$ cat src/rtl/period_timer_ctrl_pkg.sv
// Shared types and default widths for the period timer controller.
package period_timer_ctrl_pkg;

  localparam int unsigned CNT_BITS_DEF = 4;
  localparam int unsigned REP_BITS_DEF = 4;

  typedef enum logic [1:0] {
    IDLE = 2'd0,
    ARM  = 2'd1,
    RUN  = 2'd2,
    DONE = 2'd3
  } state_e;

endpackage

$ cat src/rtl/period_timer_ctrl_if.sv
// Control/status bundle between a requester and the period timer controller.
interface period_timer_ctrl_if #(
  parameter int unsigned CNT_BITS = period_timer_ctrl_pkg::CNT_BITS_DEF,
  parameter int unsigned REP_BITS = period_timer_ctrl_pkg::REP_BITS_DEF
);

  logic                start;
  logic                stop;
  logic [CNT_BITS-1:0] period;
  logic [REP_BITS-1:0] reps;
  logic                busy;
  logic                tick;
  logic                done;
  logic                err;
  logic [CNT_BITS-1:0] count_out;
  logic [REP_BITS-1:0] ticks_done;

  modport master (
    output start, stop, period, reps,
    input  busy, tick, done, err, count_out, ticks_done
  );

  modport slave (
    input  start, stop, period, reps,
    output busy, tick, done, err, count_out, ticks_done
  );

endinterface

$ cat src/rtl/period_timer_ctrl_timer_counter.sv
// Rollover counter: counts 1..rollover_val and wraps back to 1; clear wins over enable.
module timer_counter
  import period_timer_ctrl_pkg::*;
#(
  parameter int unsigned CNT_BITS = CNT_BITS_DEF
) (
  input  logic                clk,
  input  logic                n_rst,
  input  logic                clear,
  input  logic                count_enable,
  input  logic [CNT_BITS-1:0] rollover_val,
  output logic [CNT_BITS-1:0] count_out,
  output logic                rollover_flag
);

  logic [CNT_BITS-1:0] count_q;
  logic [CNT_BITS-1:0] count_d;
  logic                at_roll_c;

  // A zero rollover value never counts as reached.
  assign at_roll_c = (count_q == rollover_val) && (rollover_val != '0);

  // Next count value.
  always_comb begin
    count_d = count_q;
    if (clear) begin
      count_d = '0;
    end else if (count_enable) begin
      if (at_roll_c) begin
        count_d = CNT_BITS'(1);
      end else begin
        count_d = count_q + CNT_BITS'(1);
      end
    end
  end

  // Count register with synchronous reset.
  always_ff @(posedge clk) begin
    if (!n_rst) begin
      count_q <= '0;
    end else begin
      count_q <= count_d;
    end
  end

  assign count_out     = count_q;
  assign rollover_flag = at_roll_c;

endmodule

$ cat src/rtl/period_timer_ctrl.sv
// Period timer controller: runs a fixed number of periodic ticks or free-runs until stopped.
module period_timer_ctrl
  import period_timer_ctrl_pkg::*;
#(
  parameter int unsigned CNT_BITS = CNT_BITS_DEF,
  parameter int unsigned REP_BITS = REP_BITS_DEF
) (
  input  logic               clk,
  input  logic               n_rst,
  period_timer_ctrl_if.slave bus
);

  localparam logic [REP_BITS-1:0] TICKS_MAX = '1;

  state_e              state_q;
  state_e              state_d;
  logic [CNT_BITS-1:0] period_q;
  logic [CNT_BITS-1:0] period_d;
  logic [REP_BITS-1:0] reps_q;
  logic [REP_BITS-1:0] reps_d;
  logic [REP_BITS-1:0] ticks_q;
  logic [REP_BITS-1:0] ticks_d;
  logic                err_q;
  logic                err_d;

  logic                clear_c;
  logic                cnt_en_c;
  logic                rollover_c;
  logic                tick_c;
  logic [CNT_BITS-1:0] cnt_c;

  timer_counter #(
    .CNT_BITS (CNT_BITS)
  ) u_timer_counter (
    .clk           (clk),
    .n_rst         (n_rst),
    .clear         (clear_c),
    .count_enable  (cnt_en_c),
    .rollover_val  (period_q),
    .count_out     (cnt_c),
    .rollover_flag (rollover_c)
  );

  // A tick is only meaningful while running; outside RUN the counter is parked.
  assign tick_c = rollover_c && (state_q == RUN);

  // Next-state and counter control.
  always_comb begin
    state_d  = state_q;
    period_d = period_q;
    reps_d   = reps_q;
    ticks_d  = ticks_q;
    err_d    = 1'b0;
    clear_c  = 1'b0;
    cnt_en_c = 1'b0;

    // Tick tally saturates so free-running never wraps back to small values.
    if (tick_c && (ticks_q != TICKS_MAX)) begin
      ticks_d = ticks_q + REP_BITS'(1);
    end

    unique case (state_q)
      IDLE: begin
        if (bus.start) begin
          if (bus.period != '0) begin
            period_d = bus.period;
            reps_d   = bus.reps;
            ticks_d  = '0;
            state_d  = ARM;
          end else begin
            err_d = 1'b1;
          end
        end
      end
      ARM: begin
        clear_c = 1'b1;
        state_d = bus.stop ? IDLE : RUN;
      end
      RUN: begin
        cnt_en_c = 1'b1;
        // Stop outranks completion; the coincident tick still shows.
        if (bus.stop) begin
          clear_c = 1'b1;
          state_d = IDLE;
        end else if (tick_c && (reps_q != '0) && (ticks_d == reps_q)) begin
          state_d = DONE;
        end
      end
      DONE: begin
        state_d = IDLE;
      end
      default: begin
        state_d = IDLE;
      end
    endcase
  end

  // State and run-context registers.
  always_ff @(posedge clk) begin
    if (!n_rst) begin
      state_q  <= IDLE;
      period_q <= '0;
      reps_q   <= '0;
      ticks_q  <= '0;
      err_q    <= 1'b0;
    end else begin
      state_q  <= state_d;
      period_q <= period_d;
      reps_q   <= reps_d;
      ticks_q  <= ticks_d;
      err_q    <= err_d;
    end
  end

  assign bus.busy       = (state_q == ARM) || (state_q == RUN);
  assign bus.tick       = tick_c;
  assign bus.done       = (state_q == DONE);
  assign bus.err        = err_q;
  assign bus.count_out  = cnt_c;
  assign bus.ticks_done = ticks_q;

endmodule
$ cat src/flat_wrapper.sv
// flat-port wrapper written by rule: the top's interface ports become plain ports
module period_timer_ctrl_flat import period_timer_ctrl_pkg::*;
#(
  parameter int unsigned CNT_BITS = CNT_BITS_DEF,
  parameter int unsigned REP_BITS = REP_BITS_DEF
)
  (clk, n_rst, bus_start, bus_stop, bus_period, bus_reps, bus_busy, bus_tick, bus_done, bus_err, bus_count_out, bus_ticks_done);
  period_timer_ctrl_if #(.CNT_BITS(CNT_BITS), .REP_BITS(REP_BITS)) bus_i ();
  input  logic clk;
  input  logic n_rst;
  input wire logic [$bits(bus_i.start)-1:0] bus_start;
  input wire logic [$bits(bus_i.stop)-1:0] bus_stop;
  input wire logic [$bits(bus_i.period)-1:0] bus_period;
  input wire logic [$bits(bus_i.reps)-1:0] bus_reps;
  output wire logic [$bits(bus_i.busy)-1:0] bus_busy;
  output wire logic [$bits(bus_i.tick)-1:0] bus_tick;
  output wire logic [$bits(bus_i.done)-1:0] bus_done;
  output wire logic [$bits(bus_i.err)-1:0] bus_err;
  output wire logic [$bits(bus_i.count_out)-1:0] bus_count_out;
  output wire logic [$bits(bus_i.ticks_done)-1:0] bus_ticks_done;
  assign bus_i.start = bus_start;
  assign bus_i.stop = bus_stop;
  assign bus_i.period = bus_period;
  assign bus_i.reps = bus_reps;
  assign bus_busy = bus_i.busy;
  assign bus_tick = bus_i.tick;
  assign bus_done = bus_i.done;
  assign bus_err = bus_i.err;
  assign bus_count_out = bus_i.count_out;
  assign bus_ticks_done = bus_i.ticks_done;
  period_timer_ctrl #(.CNT_BITS(CNT_BITS), .REP_BITS(REP_BITS)) u_core (.clk(clk), .n_rst(n_rst), .bus(bus_i));
endmodule
$ cat config.mk
export PLATFORM = ihp-sg13g2
export DESIGN_NAME = period_timer_ctrl_flat
export DESIGN_NICKNAME = d
export VERILOG_FILES = /design/src/rtl/period_timer_ctrl_pkg.sv /design/src/rtl/period_timer_ctrl_if.sv /design/src/rtl/period_timer_ctrl_timer_counter.sv /design/src/rtl/period_timer_ctrl.sv /design/src/flat_wrapper.sv
export SDC_FILE = /design/constraint.sdc
export NUM_CORES = 1
export LEC_CHECK = 0
export BUFFER_PORTS_ARGS = -buffer_cell sg13g2_buf_2
export CORE_MARGIN = 20
export CORE_UTILIZATION = 40
export DETAILED_ROUTE_END_ITERATION = 12
export PLACE_DENSITY_LB_ADDON = 0.2
export SLEW_MARGIN = 20
export SYNTH_ARGS = -nofsm -noshare
export SYNTH_HDL_FRONTEND = slang
export SYNTH_SLANG_ARGS = --single-unit
$ cat constraint.sdc
create_clock -name clk -period 1.15 [get_ports clk]
set_clock_uncertainty 0.05 [all_clocks]
set_input_delay 0.115 -clock clk [delete_from_list [all_inputs] [get_ports clk]]
set_output_delay 0.115 -clock clk [all_outputs]
set_load 0.02 [all_outputs]
==> impl_metrics.yaml, run 1 <==
status:
  outcome: "complete, but fails checks"
  violations: "negative setup slack"
routing:
  route.metal3.wl_mm: 1.744
  ant_nets: 0
  dr.pass1.iters: 4
  dr.first_iter.drc_count: 88
  metal4_length_um: 313
  wirelength_mm: 4.162
  vias_per_cell: 5.753
  drt-metal2-wl_mm: 2.104
  wl_per_cell_um: 21.91
  dr_total_vias: 1093
  drc_errors: 0
grt:
  grt_pass1_wl_mm: 6.408
  grt_max_degree: 9
  grt.total_usage_pct: 4.944
  grt_pass1_vias: 1037
  busiest_layer: "Metal2"
  use_metal3_pct: 7.476
  gr-total-overflow: 0
  grtUsagemetal4_pct: 0
  grt_antenna_before_repair: 0
  grt.metal2_usage_pct: 13.03
sta:
  max_freq_mhz: 788.8
  fanout_violations: 0
  min_period_ps: 1268
  post-route-period-util_pct: 110.2
  slew_headroom_pct: 92.55
  fin_ws_ps: -117.8
  rsz0062_at_grt: "yes"
  slew_violations: 0
  setup_violations: 8
  tightestPinTransition_ps: 186.7
  whs_ps: 46.03
  hold_viol_final: 0
logic_synthesis:
  synth.yosys.seq_area_share_pct: 48.17
  syn_inst: 120
  synthDistinctLibCells: 24
  synth_seq_cells: 19
  synth_area_um2: 1932
  synth.avg_cell_area_um2: 16.10
  yosysWarningCount: 1
  synth_ff_type: "dfrbpq_1"
critical_path:
  path_depth: 8
  startpoint_type: "flip-flop"
  arrival_ps: 1280
  cp_cell_sequence: "xor2_1, nor3_2, and2_2, buf_1, buf_2, nand3_1, and2_1, nor3_2"
  crit_path_max_incr_delay_ps: 210
  path_class: "flip-flop to flip-flop"
  cp.buffers_inverters: 2
  r2r_slack_ps: -120
  cp_slowest_cell: "dfrbpq_2"
  critPathCaptureType: "flip-flop"
  r2r_end: "u_core.bus.ticks_done[2]"
  critPathMaxFanout: 4
  cp_data_required_time_ps: 1170
  crit_family: "simple AND/OR/NAND/NOR gates"
  reg2reg_depth: 8
  crit_top_cell: "nor3_2"
  r2r_start: "u_core.u_timer_counter.count_out[0]"
clock_network:
  clk_pin_slew_ps: 70
  cts_buffer_depth: 2
  cts.sinks: 19
  cts_tree: "done"
  cts_inserted_buffers: 5
  ctsHtreeMaxLevel: 2
  clk_latency_ps: 200
  cts-root-buf: "buf_2"
  holdBufCountCts: 0
power:
  peakVddDrop_mv: 4.061
  power_leakage_nw: 129.4
  power_density_nw_per_um2: 517.3
hold_path:
  hold_depth: 2
  worstHoldEndpoint: "u_core.u_timer_counter.count_out[0]"
  worst_hold_path_type: "input port to flip-flop"
  hp-start: "n_rst"
placement:
  io_buffers: 23
  post-dp-hpwl_mm: 3.109
  gp_congestion: 0.4905
  dpl_cell_area_um2: 2371
flow_run:
  maxCapViolCount: 0
cells_and_area:
  area_delta_synth_final_pct: 33.15
  fin_nets: 201
  drive_gt1_share_pct: 24.74
  diodes: 0
  fillers: 250
  design_area_um2: 2573
floorplan:
  die_x_um: 109.5
  num_tap_cells: 0
  rows: 17
  initial_utilization_pct: 43.50
  die_y_um: 109.5
  dieArea_um2: 11990
  coreArea_um2: 4442
  ioPinCount: 24
==> worst register-to-register path: cells and delay by family (launching register included) <==
family                    cells  stage delay (ps)
xor gates and xnor gates      1              120
buffers and inverters         2              170
DFF                           1              210
and+or+nand+nor               5              580
==> registers in the layout, indices dropped and copies added, names as in the netlist <==
register and count:
u_core.bus.ticks_done 4, u_core.period_q 4, u_core.reps_q 4, u_core.u_timer_counter.count_out 4
u_core.state_q 2, u_core.bus.err 1
==> cells by family after synthesis <==
| kind of cell | Yosys count | share of synthesized area (%) |
|---|---|---|
| DFF | 19 | 48.17 |
| other | 1 | 0.3756 |
| and+or+nand+nor | 59 | 28.08 |
| buffers and inverters | 11 | 3.287 |
| xor gates and xnor gates | 10 | 7.512 |
| muxes | 5 | 4.695 |
| AOI/OAI and AO/OA | 15 | 7.882 |
==> metrics by stage <==
step | util, % | setup TNS, ps | power, W | std cells | worst slack, ps
after floorplan | - | 0 | 0.001022 | 138 | 6.091
after global placement | 53.39 | 0 | 0.001060 | 172 | 17.24
after detailed placement | 53.39 | -65.64 | 0.001064 | 172 | -65.64
after CTS | 56.90 | -164.4 | 0.001332 | 188 | -57.05
after global routing | 57.92 | -1168 | 0.001384 | 190 | -165.5
final | 57.92 | -548.0 | 0.001331 | 190 | -117.8
==> cell usage in the layout (no fill, tap or decap), types with 6 or more instances in the layout <==
master    synthesis  routed
nor2_1            8       7
xor2_1            8       8
nand2_1           7       6
nor2b_1           7       6
dfrbpq_1         19      14
tiehi             1      19
buf_2             0      30
buf_1             2      21
inv_1             9       9
and2_1           15      13
o21ai_1           8       8
==> report_power, final <==
part	internal, W	switching, W
Combinational	0.0000726	0.0000671
Sequential	0.000917	0.0000142
Clock	0.000109	0.000151
==> Yosys cell counts, types with 2 or more instances <==
cell type	n	area [um2]
mux2_1	5	90.72
o21ai_1	8	72.58
and2_1	15	136.1
a22oi_1	3	32.55
nor2b_1	7	63.50
nor2_1	8	58.06
inv_1	9	48.99
nand4_1	2	21.77
xor2_1	8	116.1
dfrbpq_1	19	930.8
a221oi_1	2	29.03
nand2b_1	3	27.22
nor3_1	5	45.36
nor4_1	2	21.77
a21oi_1	2	18.14
xnor2_1	2	29.03
or4_1	2	29.03
buf_1	2	14.52
nand2_1	7	50.80
nand3_1	5	45.36
==> how the worst max path moves through the flow <==
stage / end / start
2_1_floorplan: u_core.state_q[0] / u_core.state_q[1]
3_3_place_gp: u_core.state_q[0] / u_core.period_q[0]
3_5_place_dp: u_core.state_q[0] / u_core.period_q[1]
6_report: u_core.bus.ticks_done[2] / u_core.u_timer_counter.count_out[0]
5_1_grt: u_core.state_q[0] / u_core.u_timer_counter.count_out[0]
4_1_cts: bus_tick / u_core.u_timer_counter.count_out[0]
==> final cells by class <==
cell class	instances	area, um2	area share, %
multi-input cells	89	963.4	37.45
flip-flops and latches	19	939.9	36.53
repair buffers	46	411.9	16.01
tie cells	19	137.9	5.360
clock buffers	7	59.88	2.327
inverters	9	54.43	2.116
clock inverters	1	5.443	0.2116
==> what timing repair did <==
item / in CTS / in global routing
endpoints found under the setup margin: 4 / 12
setup buffers: 10 / 3
resized for setup: 9 / 7
pin swaps: 12 / 3
==> routing by layer <==
metal   part of all wire (%)  up-vias
Metal5                     0        -
Metal1                     -      539
Metal3                    42       63
Metal4                   7.5        0
Metal2                    51      491
No activity file was read; power rests on OpenSTA's default activity.
==> inputs of run 2 (changes only) <==
Settings changed: CORE_MARGIN 20 to 22.
==> impl_metrics.yaml, run 2 (synthesis gave the netlist of run 1 again) <==
status:
  outcome: "complete, but fails checks"
  violations: "negative setup slack"
routing:
  drc_errors: 0
  vias_per_cell: 5.381
  ant_nets: 0
  dr_total_vias: 1060
  dr.first_iter.drc_count: 58
  wirelength_mm: 4.250
  wl_per_cell_um: 21.57
  dr.pass1.iters: 4
power:
  power_density_nw_per_um2: 507.5
  peakVddDrop_mv: 3.716
  power_leakage_nw: 137.7
sta:
  min_period_ps: 1235
  rsz0062_at_grt: "yes"
  setup_violations: 7
  slew_violations: 0
  max_freq_mhz: 809.6
  tns_ps: -351.2
  hold_viol_final: 0
  fin_ws_ps: -85.25
  slew_headroom_pct: 94.03
  fanout_violations: 0
  tightestPinTransition_ps: 149.6
  post-route-period-util_pct: 107.4
grt:
  grt_max_degree: 8
  use_metal3_pct: 6.499
  busiest_layer: "Metal2"
  gr-total-overflow: 0
  grtUsagemetal4_pct: 0
  grt_pass1_vias: 1029
  grt_antenna_before_repair: 0
  grt_pass1_wl_mm: 6.328
  grt.metal2_usage_pct: 12.86
  grt.total_usage_pct: 4.625
floorplan:
  num_tap_cells: 0
  ioPinCount: 24
  rows: 18
  initial_utilization_pct: 41.09
  coreArea_um2: 4703
  dieArea_um2: 12880
  die_y_um: 113.5
  die_x_um: 113.5
clock_network:
  cts-root-buf: "buf_2"
  cts_buffer_depth: 2
  cts.sinks: 19
  clk_latency_ps: 210
  ctsHtreeMaxLevel: 2
  clk_pin_slew_ps: 70
  cts_inserted_buffers: 5
  cts_tree: "done"
placement:
  post-dp-hpwl_mm: 3.010
  dpl_cell_area_um2: 2391
  io_buffers: 23
  pre_cts_slack_ps: -47.61
  gp_congestion: 0.4835
flow_run:
  maxCapViolCount: 0
critical_path:
  arrival_ps: 1250
  cp_data_required_time_ps: 1170
  critPathMaxFanout: 4
  startpoint_type: "flip-flop"
  path_class: "flip-flop to flip-flop"
  critPathCaptureType: "flip-flop"
cells_and_area:
  area_delta_synth_final_pct: 35.21
  diodes: 0
  fin_nets: 208
  layout_common_cells: "29 x buf_2, 29 x buf_1, 19 x tiehi, 14 x dfrbpq_1, 13 x and2_1"
  drive_gt1_share_pct: 23.35
  design_area_um2: 2613
hold_path:
  worst_hold_path_type: "input port to flip-flop"
==> run 2: path summary, 6_finish.rpt <==
path,start,end,slack [ps],cells past startpoint
setup / recovery,u_core.period_q[1],u_core.bus.ticks_done[2],-90,7
hold / removal,bus_period[2],u_core.period_q[2],40,3
setup reg to reg,u_core.period_q[1],u_core.bus.ticks_done[2],-90,7
hold reg to reg,u_core.period_q[2],u_core.period_q[2],300,2
==> run 2: final cells by class <==
class / instances / area (um2)
Inverter: 9 / 54.43
Clock buffer: 7 / 59.88
Clock inverter: 1 / 5.443
Tie cell: 19 / 137.9
Sequential cell: 19 / 939.9
Multi-Input combinational cell: 89 / 963.4
Fill cell: 291 / 2090
Timing Repair Buffer: 53 / 451.8
==> run 2: per-layer routing <==
metal   routed length, um  part of all wire [%]  vias to the layer above
Metal1                  -                     -                      556
Metal3               1674                    39                       42
Metal2               2392                    56                      462
Metal4                183                   4.3                        0
Metal5                  0                     0                        -
==> run 2: where the power goes <==
part	switching, W	internal [W]
clock network	0.000153	0.000108
logic	0.0000647	0.0000687
registers	0.0000143	0.000917
total	0.000232	0.00109
==> run 2: timing repair <==
item	in CTS	in global routing
gates resized for setup	7	8
setup buffers	10	4
hold buffers	0	0
pin swaps	11	11
endpoints found under the setup margin	3	15
==> run 2: critical path: stages, from the launching register on <==
cell and delay [ps]:
dfrbpq_2 220, xor2_1 110, nor3_2 140, and2_2 150
buf_1 110, nand3_1 120, and2_1 100, nor3_1 90
==> run 2: stage by stage <==
step | hold slack, ps | cells | power [W] | util [%]
finish | 40.25 | 197 | 0.001326 | 55.56
global route | 38.32 | 197 | 0.001374 | 55.56
floorplan | 175.8 | 138 | 0.001022 | -
detailed placement | 256.2 | 176 | 0.001064 | 50.85
CTS | 29.56 | 194 | 0.001327 | 54.40
global placement | 252.2 | 176 | 0.001061 | 50.85
